$ cat config.mk
export PLATFORM = ihp-sg13g2
export DESIGN_NAME = elastic_buf
export DESIGN_NICKNAME = d
export VERILOG_FILES = /design/src/rtl/elastic_buf.sv
export SDC_FILE = /design/constraint.sdc
export NUM_CORES = 1
export LEC_CHECK = 0
export BUFFER_PORTS_ARGS = -buffer_cell sg13g2_buf_2
export CAP_MARGIN = 15
export CORE_UTILIZATION = 52
export CTS_BUF_LIST = sg13g2_buf_8
export CTS_CLUSTER_DIAMETER = 120
export DETAILED_ROUTE_END_ITERATION = 12
export PLACE_DENSITY = 0.79
export SLEW_MARGIN = 5
export SYNTH_ARGS = -nofsm -noshare
export SYNTH_HDL_FRONTEND = slang
export SYNTH_SLANG_ARGS = --single-unit
$ cat constraint.sdc
create_clock -name clk -period 1.3 [get_ports clk]
set_clock_uncertainty 0.15 [all_clocks]
set_input_delay 0.195 -clock clk [delete_from_list [all_inputs] [get_ports clk]]
set_output_delay 0.195 -clock clk [all_outputs]
set_load 0.005 [all_outputs]
$ cat src/rtl/elastic_buf.sv
// elastic_buf -- DEPTH-entry valid/ready elastic buffer.
//
// Decouples two pipeline stages: in_ready is a registered function of the
// buffer's own occupancy, so there is no combinational path from out_ready
// back to in_ready. Bursts of downstream back-pressure are absorbed in a
// circular array of DEPTH entries without dropping or duplicating beats.
//
// Parameters:
//   WIDTH          payload width in bits (>=1)
//   DEPTH          number of storage entries (>=2, any value, not only 2^n)
//   MAYBE_UNKNOWN  1 = payload may carry X; disables the X-check assertion
//
// Ports:
//   clk        clock, all state updates on posedge
//   rst_n      asynchronous active-low reset
//   in_valid   upstream beat present
//   in_ready   buffer can accept a beat (registered, == !full)
//   in_data    upstream payload
//   out_valid  head entry (or bypass beat) present
//   out_ready  downstream accepts the head
//   out_data   head payload, don't-care when !out_valid
//   count      occupancy 0..DEPTH
//   full       count == DEPTH
//   empty      count == 0
//
// Optional feature macro: ELASTIC_BUF_BYPASS_EN
//   When defined, a beat arriving while the buffer is empty is presented on
//   the output in the same cycle; if it is taken immediately it never touches
//   the array. When undefined there is no in->out combinational path.

module elastic_buf #(
  parameter int WIDTH         = 32,
  parameter int DEPTH         = 2,
  parameter int MAYBE_UNKNOWN = 0,
  localparam int CW           = $clog2(DEPTH + 1),
  localparam int PW           = $clog2(DEPTH)
) (
  input  logic             clk,
  input  logic             rst_n,
  input  logic             in_valid,
  output logic             in_ready,
  input  logic [WIDTH-1:0] in_data,
  output logic             out_valid,
  input  logic             out_ready,
  output logic [WIDTH-1:0] out_data,
  output logic [CW-1:0]    count,
  output logic             full,
  output logic             empty
);

  logic [WIDTH-1:0] mem [DEPTH];
  logic [PW-1:0]    wr_ptr;
  logic [PW-1:0]    rd_ptr;
  logic [CW-1:0]    count_nxt;
  logic             push;
  logic             pop;
  logic             pass;

  // Explicit wrap so non-power-of-two depths work.
  function automatic logic [PW-1:0] ptr_inc(input logic [PW-1:0] p);
    ptr_inc = (p == PW'(DEPTH - 1)) ? '0 : p + 1'b1;
  endfunction

`ifdef ELASTIC_BUF_BYPASS_EN
  // An empty buffer forwards the incoming beat directly; if it is popped in
  // the same cycle it bypasses the array and occupancy stays at zero.
  assign out_valid = !empty || in_valid;
  assign out_data  = empty ? in_data : mem[rd_ptr];
  assign pass      = empty && in_valid && out_ready;
`else
  assign out_valid = !empty;
  assign out_data  = mem[rd_ptr];
  assign pass      = 1'b0;
`endif

  assign push = in_valid && in_ready;
  assign pop  = out_valid && out_ready;

  // Simultaneous push and pop leaves occupancy unchanged (this also covers
  // a bypassed beat).
  always_comb begin
    count_nxt = count;
    if (push && !pop)      count_nxt = count + 1'b1;
    else if (pop && !push) count_nxt = count - 1'b1;
  end

  // Control state: pointers, occupancy and registered status flags.
  always_ff @(posedge clk or negedge rst_n) begin
    if (!rst_n) begin
      wr_ptr   <= '0;
      rd_ptr   <= '0;
      count    <= '0;
      empty    <= 1'b1;
      full     <= 1'b0;
      in_ready <= 1'b1;
    end else begin
      if (push && !pass) wr_ptr <= ptr_inc(wr_ptr);
      if (pop && !pass)  rd_ptr <= ptr_inc(rd_ptr);
      count    <= count_nxt;
      empty    <= (count_nxt == '0);
      full     <= (count_nxt == CW'(DEPTH));
      in_ready <= (count_nxt != CW'(DEPTH));
    end
  end

  // Payload storage; contents are deliberately not reset.
  always_ff @(posedge clk) begin
    if (push && !pass) mem[wr_ptr] <= in_data;
  end

`ifndef SYNTHESIS
  int ptr_dist;

  always_comb begin
    ptr_dist = (int'(wr_ptr) - int'(rd_ptr) + DEPTH) % DEPTH;
  end

  a_no_push_full: assert property (@(posedge clk) disable iff (!rst_n)
    !(push && full));

`ifdef ELASTIC_BUF_BYPASS_EN
  a_no_pop_empty: assert property (@(posedge clk) disable iff (!rst_n)
    !(pop && empty && !in_valid));
`else
  a_no_pop_empty: assert property (@(posedge clk) disable iff (!rst_n)
    !(pop && empty));
`endif

  a_count_dist: assert property (@(posedge clk) disable iff (!rst_n)
    (count == CW'(DEPTH)) ? (wr_ptr == rd_ptr) : (int'(count) == ptr_dist));

  generate
    if (MAYBE_UNKNOWN == 0) begin : g_xchk
      a_data_known: assert property (@(posedge clk) disable iff (!rst_n)
        out_valid |-> !$isunknown(out_data));
    end
  endgenerate
`endif

endmodule

==> results.json, run 1 <==
{
  "netlist_instances": 200,
  "hold_end": "mem[0][27]",
  "vdd_drop_max_mv": 12.49,
  "grt.total_usage": 0.06445,
  "fmax_mhz": 838.4,
  "report.power.total_uw": 9215,
  "violations": "fanout limit",
  "ant_nets": 0,
  "antenna-diode-count": 0,
  "grt_pass1_wl_um": 13830,
  "syn_area_per_cell_um2": 28.69,
  "hold_violations": 0,
  "place.detailed.hpwl_um": 7038,
  "slew_viol_final": 0,
  "clockPowerShare": 0.169,
  "h-tree-depth": 4,
  "cts-root-buf": "buf_8",
  "r2r-end": "in_ready",
  "switchingPower_uw": 1882,
  "area_growth_pct": 27.58,
  "io_buffer_count": 73,
  "worst_ep_required_time_ns": 0.95,
  "die_height_um": 140.0,
  "clk_pin_slew_ns": 0.03,
  "synth_top_area_cell": "dfrbpq_1",
  "worstSetupStartpointType": "register",
  "drc": 0,
  "r2r_start": "in_ready",
  "power_leakage_uw": 0.2653,
  "rows": 27,
  "seq_power_share": 0.526,
  "taps": 0,
  "routabilityCongestion": 0.5176,
  "dp.cells": 342,
  "setup_viol": 0,
  "grt_setup_unrepaired": "false",
  "ys.flop_type": "dfrbpq_1",
  "crit_type": "register to primary output",
  "critical_path_arrival_ns": 0.85,
  "tightest_slew_ns": 0.2277,
  "seq_area_um2": 3480,
  "multi_input_area_um2": 1970,
  "clock_path_buffers": 2,
  "synth_most_common_cell": "mux2_1",
  "initial_core_util": 0.5372,
  "drtIter0Drc": 60,
  "tns_ns": 0,
  "fin_nets": 399,
  "fin_crit_sh": 0.9175,
  "cts_buffers": 17,
  "wire_per_inst_um": 24.02,
  "fill_cells": 479,
  "final_util": 0.6854,
  "synth_top_area_share": 0.6063,
  "grt_max_degree": 17,
  "synth-warning-count": 1,
  "holdBufCountCts": 0,
  "core_area_um2": 10680,
  "combinationalPowerShare": 0.305,
  "design.die.area_um2": 19610,
  "die_w_um": 140.0,
  "r2r_cells": 5,
  "critPathMaxFanout": 8,
  "routed_via_density": 4.981,
  "clock_sinks": 71,
  "ff2ff_setup_slack_ns": 0.21,
  "p_int_uw": 7332,
  "fin_crit_ns": 1.193,
  "via_count": 1843,
  "max-cap-violations": 0,
  "yosysSeqAreaShare": 0.6063,
  "worstHoldStart": "in_data[27]",
  "insertion_delay_ns": 0.22,
  "overflow": 0,
  "status": "complete, but fails checks",
  "cts_tree": "done",
  "yosys_register_bits": 71,
  "relSlewSlack": 0.9092,
  "hold_class": "primary input to register",
  "cellPowerDensity_nw_per_um2": 1259,
  "syn_area_um2": 5737,
  "drive_gt1_frac": 0.2892,
  "pin_count": 74,
  "finalNonFillerCells": 370,
  "synth_top_cells_by_area": "dfrbpq_1 61%, mux2_1 31%, buf_16 2.4%",
  "p_sw_frac": 0.2043,
  "end_kind": "primary output",
  "antenna_found_initial": 0,
  "hold_path_depth": 2,
  "drv_fanout": 1,
  "wirelength_um": 8886,
  "ys_top_cells_by_count": "97 x mux2_1, 71 x dfrbpq_1, 4 x buf_8",
  "synthDistinctLibCells": 19,
  "first_global_vias": 2109,
  "dr.pass1.iters": 4
}
worst max-delay path by stage:
stage / start / endpoint / cells past startpoint
floorplan: in_valid / mem[0][0] / 5
global placement: in_valid / mem[0][13] / 6
detailed placement: in_valid / mem[0][16] / 6
CTS: rd_ptr / out_data[22] / 4
global route: rd_ptr / out_data[25] / 4
finish: rd_ptr / out_data[29] / 4
registers in the layout (all words and copies together) (netlist names):
signal    cells
wr_ptr        1
full          1
count         2
rd_ptr        1
in_ready      1
mem          64
empty         1
placed cells by master, fill, tap and decap left out:
cell type / netlist / final
a21oi_1: 1 / 1
and2_1: 1 / 1
and3_1: 1 / 1
buf_1: 1 / 8
buf_2: 3 / 74
buf_4: 0 / 3
buf_8: 4 / 24
dfrbpq_1: 71 / 70
dfrbpq_2: 0 / 1
inv_1: 3 / 12
mux2_1: 97 / 97
mux2_2: 2 / 2
nand2_1: 1 / 1
nand2_2: 1 / 1
nor2_1: 2 / 2
nor2b_2: 2 / 2
nor3_1: 1 / 1
tiehi: 1 / 64
xnor2_1: 3 / 3
xor2_1: 2 / 2
layout make-up:
cell class | instances | share of cell area
clock buffer | 17 | 0.05478
timing repair buffer | 92 | 0.1282
tie | 64 | 0.06346
multi-input combinational | 114 | 0.2692
inverter | 3 | 0.002231
clock inverter | 9 | 0.006693
sequential | 71 | 0.4755
worst max-delay path, stage by stage (launching register included):
cell and delay, ns:
dfrbpq_2 0.20, buf_8 0.09, buf_8 0.09, mux2_1 0.16
buf_2 0.08
per-layer routing:
metal,track usage,routed length (um)
Metal5,0,0
Metal4,0,12
Metal2,0.1659,5119
Metal3,0.09982,3754
kinds of logic after synthesis:
kind of cell	count (synthesis)	share of synthesized area
flip-flops	71	0.6063
AO/OA/AOI/OAI	1	0.001581
other	1	0.001265
buffers and inverters	14	0.04902
AND/OR/NAND/NOR	9	0.01550
multiplexers	99	0.3137
XOR/XNOR	5	0.01265
power by group through the flow:
stage	Clock, uW	Sequential, uW	Combinational, uW
2_1_floorplan	0	4740	1940
3_3_place_gp	0	4870	2790
3_5_place_dp	0	4900	2830
4_1_cts	1590	4880	2860
5_1_grt	1680	4940	3060
6_report	1550	4850	2810
stage by stage:
stage | setup WS (ns) | hold slack [ns] | instance area [um^2]
4_1_cts | 0.04229 | 0.009583 | 7305
6_report | 0.1072 | 0.01935 | 7319
3_3_place_gp | 0.1301 | 0.1481 | 6853
2_1_floorplan | 0.2111 | 0.1348 | 6194
5_1_grt | 0.03988 | 0.0006185 | 7319
3_5_place_dp | 0.09782 | 0.1596 | 6853
timing repair:
item	4_1_cts	5_1_grt
gates resized for setup	1	0
setup endpoints to repair	17	2
setup buffers	0	2
pin swaps	0	0
hold endpoints to repair	0	0
Power figures use the tool's default switching activity.
==> run 2: changes to the inputs <==
--- a/config.mk
+++ b/config.mk
@@ -12,6 +12,7 @@
 export CTS_CLUSTER_DIAMETER = 120
 export DETAILED_ROUTE_END_ITERATION = 12
 export PLACE_DENSITY = 0.79
+export SETUP_SLACK_MARGIN = 0.3
 export SLEW_MARGIN = 5
 export SYNTH_ARGS = -nofsm -noshare
 export SYNTH_HDL_FRONTEND = slang
==> results.json, run 2 (synthesized netlist as in run 1, its figures left out) <==
{
  "end_kind": "primary output",
  "grt_use_metal4": 0,
  "antenna-diode-count": 0,
  "place_ws_ns": 0.1126,
  "fill_cells": 455,
  "p_sw_frac": 0.2039,
  "taps": 0,
  "switchingPower_uw": 1962,
  "slew_viol_final": 0,
  "critPathMaxFanout": 8,
  "final_common_cell": "mux2_1",
  "rows": 27,
  "routabilityCongestion": 0.5069,
  "clock_sinks": 71,
  "cts_tree": "done",
  "antenna_found_initial": 0,
  "cts-root-buf": "buf_8",
  "hold_violations": 0,
  "ant_nets": 0,
  "clockPowerShare": 0.162,
  "worstSetupStartpointType": "register",
  "die_w_um": 140.0,
  "power_leakage_uw": 0.2498,
  "fin_crit_sh": 0.9451,
  "use_metal3": 0.1077,
  "dr.pass1.iters": 4,
  "combinationalPowerShare": 0.331,
  "seq_power_share": 0.507,
  "worst_ep_required_time_ns": 0.95,
  "clk_pin_slew_ns": 0.03,
  "fin_nets": 415,
  "fmax_mhz": 813.9,
  "fin_ws_ns": 0.07142,
  "h-tree-depth": 4,
  "multi_input_area_um2": 1985,
  "metal3_length_um": 3918,
  "seq_area_um2": 3482,
  "p_int_uw": 7659,
  "relSlewSlack": 0.9417,
  "wirelength_um": 9134,
  "place.detailed.hpwl_um": 6894,
  "cellPowerDensity_nw_per_um2": 1234,
  "insertion_delay_ns": 0.22,
  "tightest_slew_ns": 0.1462,
  "grt_pass1_wl_um": 14180,
  "drv_fanout": 1,
  "crit_type": "register to primary output",
  "setup_viol": 0,
  "drtIter0Drc": 70,
  "pin_count": 74,
  "routedLengthmetal2_um": 5189,
  "grt.total_usage": 0.06646,
  "fin_crit_ns": 1.229,
  "drive_gt1_frac": 0.3264,
  "design.die.area_um2": 19610,
  "max-cap-violations": 0,
  "clock_path_buffers": 2,
  "route.metal4.wl_um": 26,
  "vdd_drop_max_mv": 8.226,
  "io_buffer_count": 73,
  "top_register": "mem",
  "initial_core_util": 0.5372,
  "largest_reg_flops": 64,
  "first_global_vias": 2169,
  "reg_top3": "mem (64), count (2)",
  "tns_ns": 0,
  "overflow": 0,
  "area_growth_pct": 35.90,
  "final_util": 0.7300,
  "drc": 0,
  "die_height_um": 140.0,
  "hold_class": "primary input to register",
  "core_area_um2": 10680,
  "cts_buffers": 17,
  "wire_per_inst_um": 23.66,
  "status": "complete, but fails checks",
  "grt_setup_unrepaired": "true",
  "final_cell_mix": "96 x mux2_1, 74 x buf_2, 69 x dfrbpq_1",
  "grt_max_degree": 17,
  "use_metal2": 0.1647,
  "top_usage_layer": "Metal2",
  "via_count": 1859,
  "critical_path_arrival_ns": 0.88,
  "routed_via_density": 4.816,
  "violations": "fanout limit"
}
[run 2: timing repair]
action / 4_1_cts / 5_1_grt
endpoints found under the hold margin: 0 / 3
gates resized for setup: 32 / 20
setup endpoints to repair: 71 / 95
pin swaps: 2 / 2
setup buffers: 9 / 4
hold buffers: 0 / 3
[run 2: final timing paths]
path                       slack [ns]        from  depth (start not counted)           end
min reg2reg                      0.16      wr_ptr                          1        wr_ptr
min in group asynchronous        0.06       rst_n                          1      count[0]
max in group asynchronous        0.92       rst_n                          1        wr_ptr
max                              0.07      rd_ptr                          3  out_data[31]
min                              0.02  in_data[4]                          2     mem[0][4]
max reg2reg                      0.25    in_ready                          6    mem[1][20]
[run 2: through the flow]
stage                     total power, uW  area [um^2]  hold slack (ns)  std cells
after floorplan                      6674         6194           0.1347        263
after global placement               7544         6811           0.1459        344
after detailed placement             7616         6811           0.1538        344
after CTS                            9533         7557         0.004953        379
after global routing                10110         7796       -0.0008718        386
final                                9621         7796          0.01872        386
[run 2: per-layer routing]
layer / vias up / share of wire
Metal1: 1070 / -
Metal2: 783 / 0.57
Metal3: 6 / 0.43
Metal4: 0 / 0.0028
Metal5: - / 0
[run 2: power groups by stage]
stage	clock [uW]	sequential [uW]	combinational, uW
2_1_floorplan	0	4740	1940
3_3_place_gp	0	4860	2680
3_5_place_dp	0	4900	2710
4_1_cts	1590	4900	3050
5_1_grt	1690	4980	3440
6_report	1550	4880	3180
[run 2: area by class of cell]
type / count / share of cell area
tie cells: 64 / 0.05958
repair buffers: 108 / 0.1794
flip-flops and latches: 71 / 0.4466
multi-input cells: 114 / 0.2546
clock buffers: 17 / 0.05143
inverters: 3 / 0.002094
clock inverters: 9 / 0.006283
[run 2: worst max-delay path, stage by stage, from the launching register on]
cell      delay, ns
dfrbpq_2       0.27
buf_8          0.13
mux2_1         0.17
buf_2          0.09
==> run 3: changes to the inputs <==
--- a/config.mk
+++ b/config.mk
@@ -5,13 +5,13 @@
 export SDC_FILE = /design/constraint.sdc
 export NUM_CORES = 1
 export LEC_CHECK = 0
-export BUFFER_PORTS_ARGS = -buffer_cell sg13g2_buf_2
 export CAP_MARGIN = 15
 export CORE_UTILIZATION = 52
 export CTS_BUF_LIST = sg13g2_buf_8
 export CTS_CLUSTER_DIAMETER = 120
 export DETAILED_ROUTE_END_ITERATION = 12
-export PLACE_DENSITY = 0.79
+export DONT_BUFFER_PORTS = 1
+export PLACE_DENSITY = 0.71
 export SETUP_SLACK_MARGIN = 0.3
 export SLEW_MARGIN = 5
 export SYNTH_ARGS = -nofsm -noshare
==> results.json, run 3 (synthesized netlist as in run 1, its figures left out) <==
{
  "status": "complete, but fails checks",
  "violations": "hold timing, fanout limit",
  "overflow": 0,
  "initial_core_util": 0.5372,
  "rows": 27,
  "final_cell_mix": "96 x mux2_1, 69 x dfrbpq_1, 64 x tiehi",
  "combinationalPowerShare": 0.308,
  "cts-root-buf": "buf_8",
  "end_kind": "primary output",
  "cts_tree": "done",
  "taps": 0,
  "drv_fanout": 1,
  "area_growth_pct": 34.28,
  "antenna-diode-count": 0,
  "insertion_delay_ns": 0.23,
  "dpl_cell_area_um2": 6165,
  "drc": 0,
  "first_global_vias": 1942,
  "worst_ep_required_time_ns": 0.95,
  "grt_pass1_wl_um": 14040,
  "tns_ns": 0,
  "die_height_um": 140.0,
  "tightest_slew_ns": 0.1953,
  "h-tree-depth": 4,
  "reg_top3": "mem (64), count (2)",
  "p_sw_frac": 0.2058,
  "setup_viol": 0,
  "largest_reg_flops": 64,
  "routed_via_density": 5.137,
  "vdd_drop_max_mv": 14.43,
  "wirelength_um": 9556,
  "dr.pass1.iters": 4,
  "grt.total_usage": 0.06867,
  "routabilityCongestion": 0.5085,
  "slew_viol_final": 0,
  "grt_setup_unrepaired": "true",
  "p_int_uw": 7385,
  "routedLengthmetal2_um": 5629,
  "design_area_um2": 7704,
  "cts_buffers": 17,
  "place.detailed.hpwl_um": 6553,
  "top_register": "mem",
  "seq_power_share": 0.525,
  "fmax_mhz": 884.8,
  "holdBufCountCts": 33,
  "design.die.area_um2": 19610,
  "via_count": 1757,
  "clock_sinks": 71,
  "grt_max_degree": 17,
  "fin_nets": 371,
  "final_common_cell": "mux2_1",
  "ant_nets": 0,
  "worstSetupStartpointType": "register",
  "critical_path_arrival_ns": 0.79,
  "hold_class": "primary input to register",
  "fin_crit_ns": 1.130,
  "max-cap-violations": 0,
  "fin_crit_sh": 0.8694,
  "drive_gt1_frac": 0.1550,
  "power_leakage_uw": 0.2603,
  "crit_type": "register to primary output",
  "clk_pin_slew_ns": 0.03,
  "core_area_um2": 10680,
  "die_w_um": 140.0,
  "wire_per_inst_um": 27.94,
  "clockPowerShare": 0.168,
  "pin_count": 74,
  "cellPowerDensity_nw_per_um2": 1207,
  "relSlewSlack": 0.9221,
  "io_buffer_count": 0,
  "metal3_length_um": 3853,
  "drtIter0Drc": 81,
  "route.metal4.wl_um": 73,
  "critPathMaxFanout": 4,
  "whs_ns": -0.03639,
  "hold_violations": 2,
  "antenna_found_initial": 0,
  "switchingPower_uw": 1914,
  "clock_path_buffers": 2
}
## run 3: cell count changes in the layout (fill, tap and decap cells not counted)
cell and delta:
buf_8 -4, dlygate4sd3_1 +30, buf_2 -73, buf_1 -1, buf_16 +4
## run 3: stage by stage
stage | setup WS [ns] | instances | total power [uW] | hold slack (ns) | util
6_report | 0.1698 | 342 | 9298 | -0.03639 | 0.7214
4_1_cts | 0.1571 | 338 | 9200 | -0.04836 | 0.7013
5_1_grt | 0.1142 | 342 | 9755 | -0.05322 | 0.7214
3_5_place_dp | 0.1754 | 269 | 7138 | 0.1445 | 0.5773
2_1_floorplan | 0.2123 | 263 | 6674 | 0.1347 | -
3_3_place_gp | 0.1849 | 269 | 7074 | 0.1446 | 0.5773
## run 3: worst paths after layout
kind | startpoint | endpoint | slack (ns) | cells past startpoint
max reg2reg | in_ready | mem[0][11] | 0.21 | 5
max | rd_ptr | out_data[10] | 0.17 | 3
min | out_ready | rd_ptr | -0.04 | 2
max in group asynchronous | rst_n | rd_ptr | 0.53 | 1
min reg2reg | mem[0][19] | mem[0][19] | 0.16 | 1
min in group asynchronous | rst_n | in_ready | 0.45 | 1
## run 3: repair_timing
action,CTS,global route
gates cloned,0,0
setup endpoints to repair,84,99
pin swaps,0,2
resized for setup,26,15
setup buffers,10,4
endpoints found under the hold margin,73,2
## run 3: power by group through the flow
stage               clock network [uW]  logic [uW]  registers (uW)
global route                      1700        3090            4970
global placement                     0        2200            4870
detailed placement                   0        2230            4900
CTS                               1600        2710            4880
floorplan                            0        1940            4740
finish                            1560        2860            4880
## run 3: cell type report
type,count,area [um^2]
Clock buffer,17,401.0
Clock inverter,9,48.99
Sequential cell,71,3482
Tie cell,64,464.5
Multi-Input combinational cell,114,1985
Inverter,3,16.33
Fill cell,437,2976
Timing Repair Buffer,64,1306
## run 3: per-layer routing
layer,vias up,track usage,part of all wire
Metal1,977,-,-
Metal2,770,0.1871,0.59
Metal3,10,0.09856,0.40
Metal4,0,0,0.0076
Metal5,-,0,0
## run 3: critical path: stages (launching register included)
cell and delay, ns:
dfrbpq_2 0.21, buf_2 0.10, buf_8 0.08, mux2_1 0.17
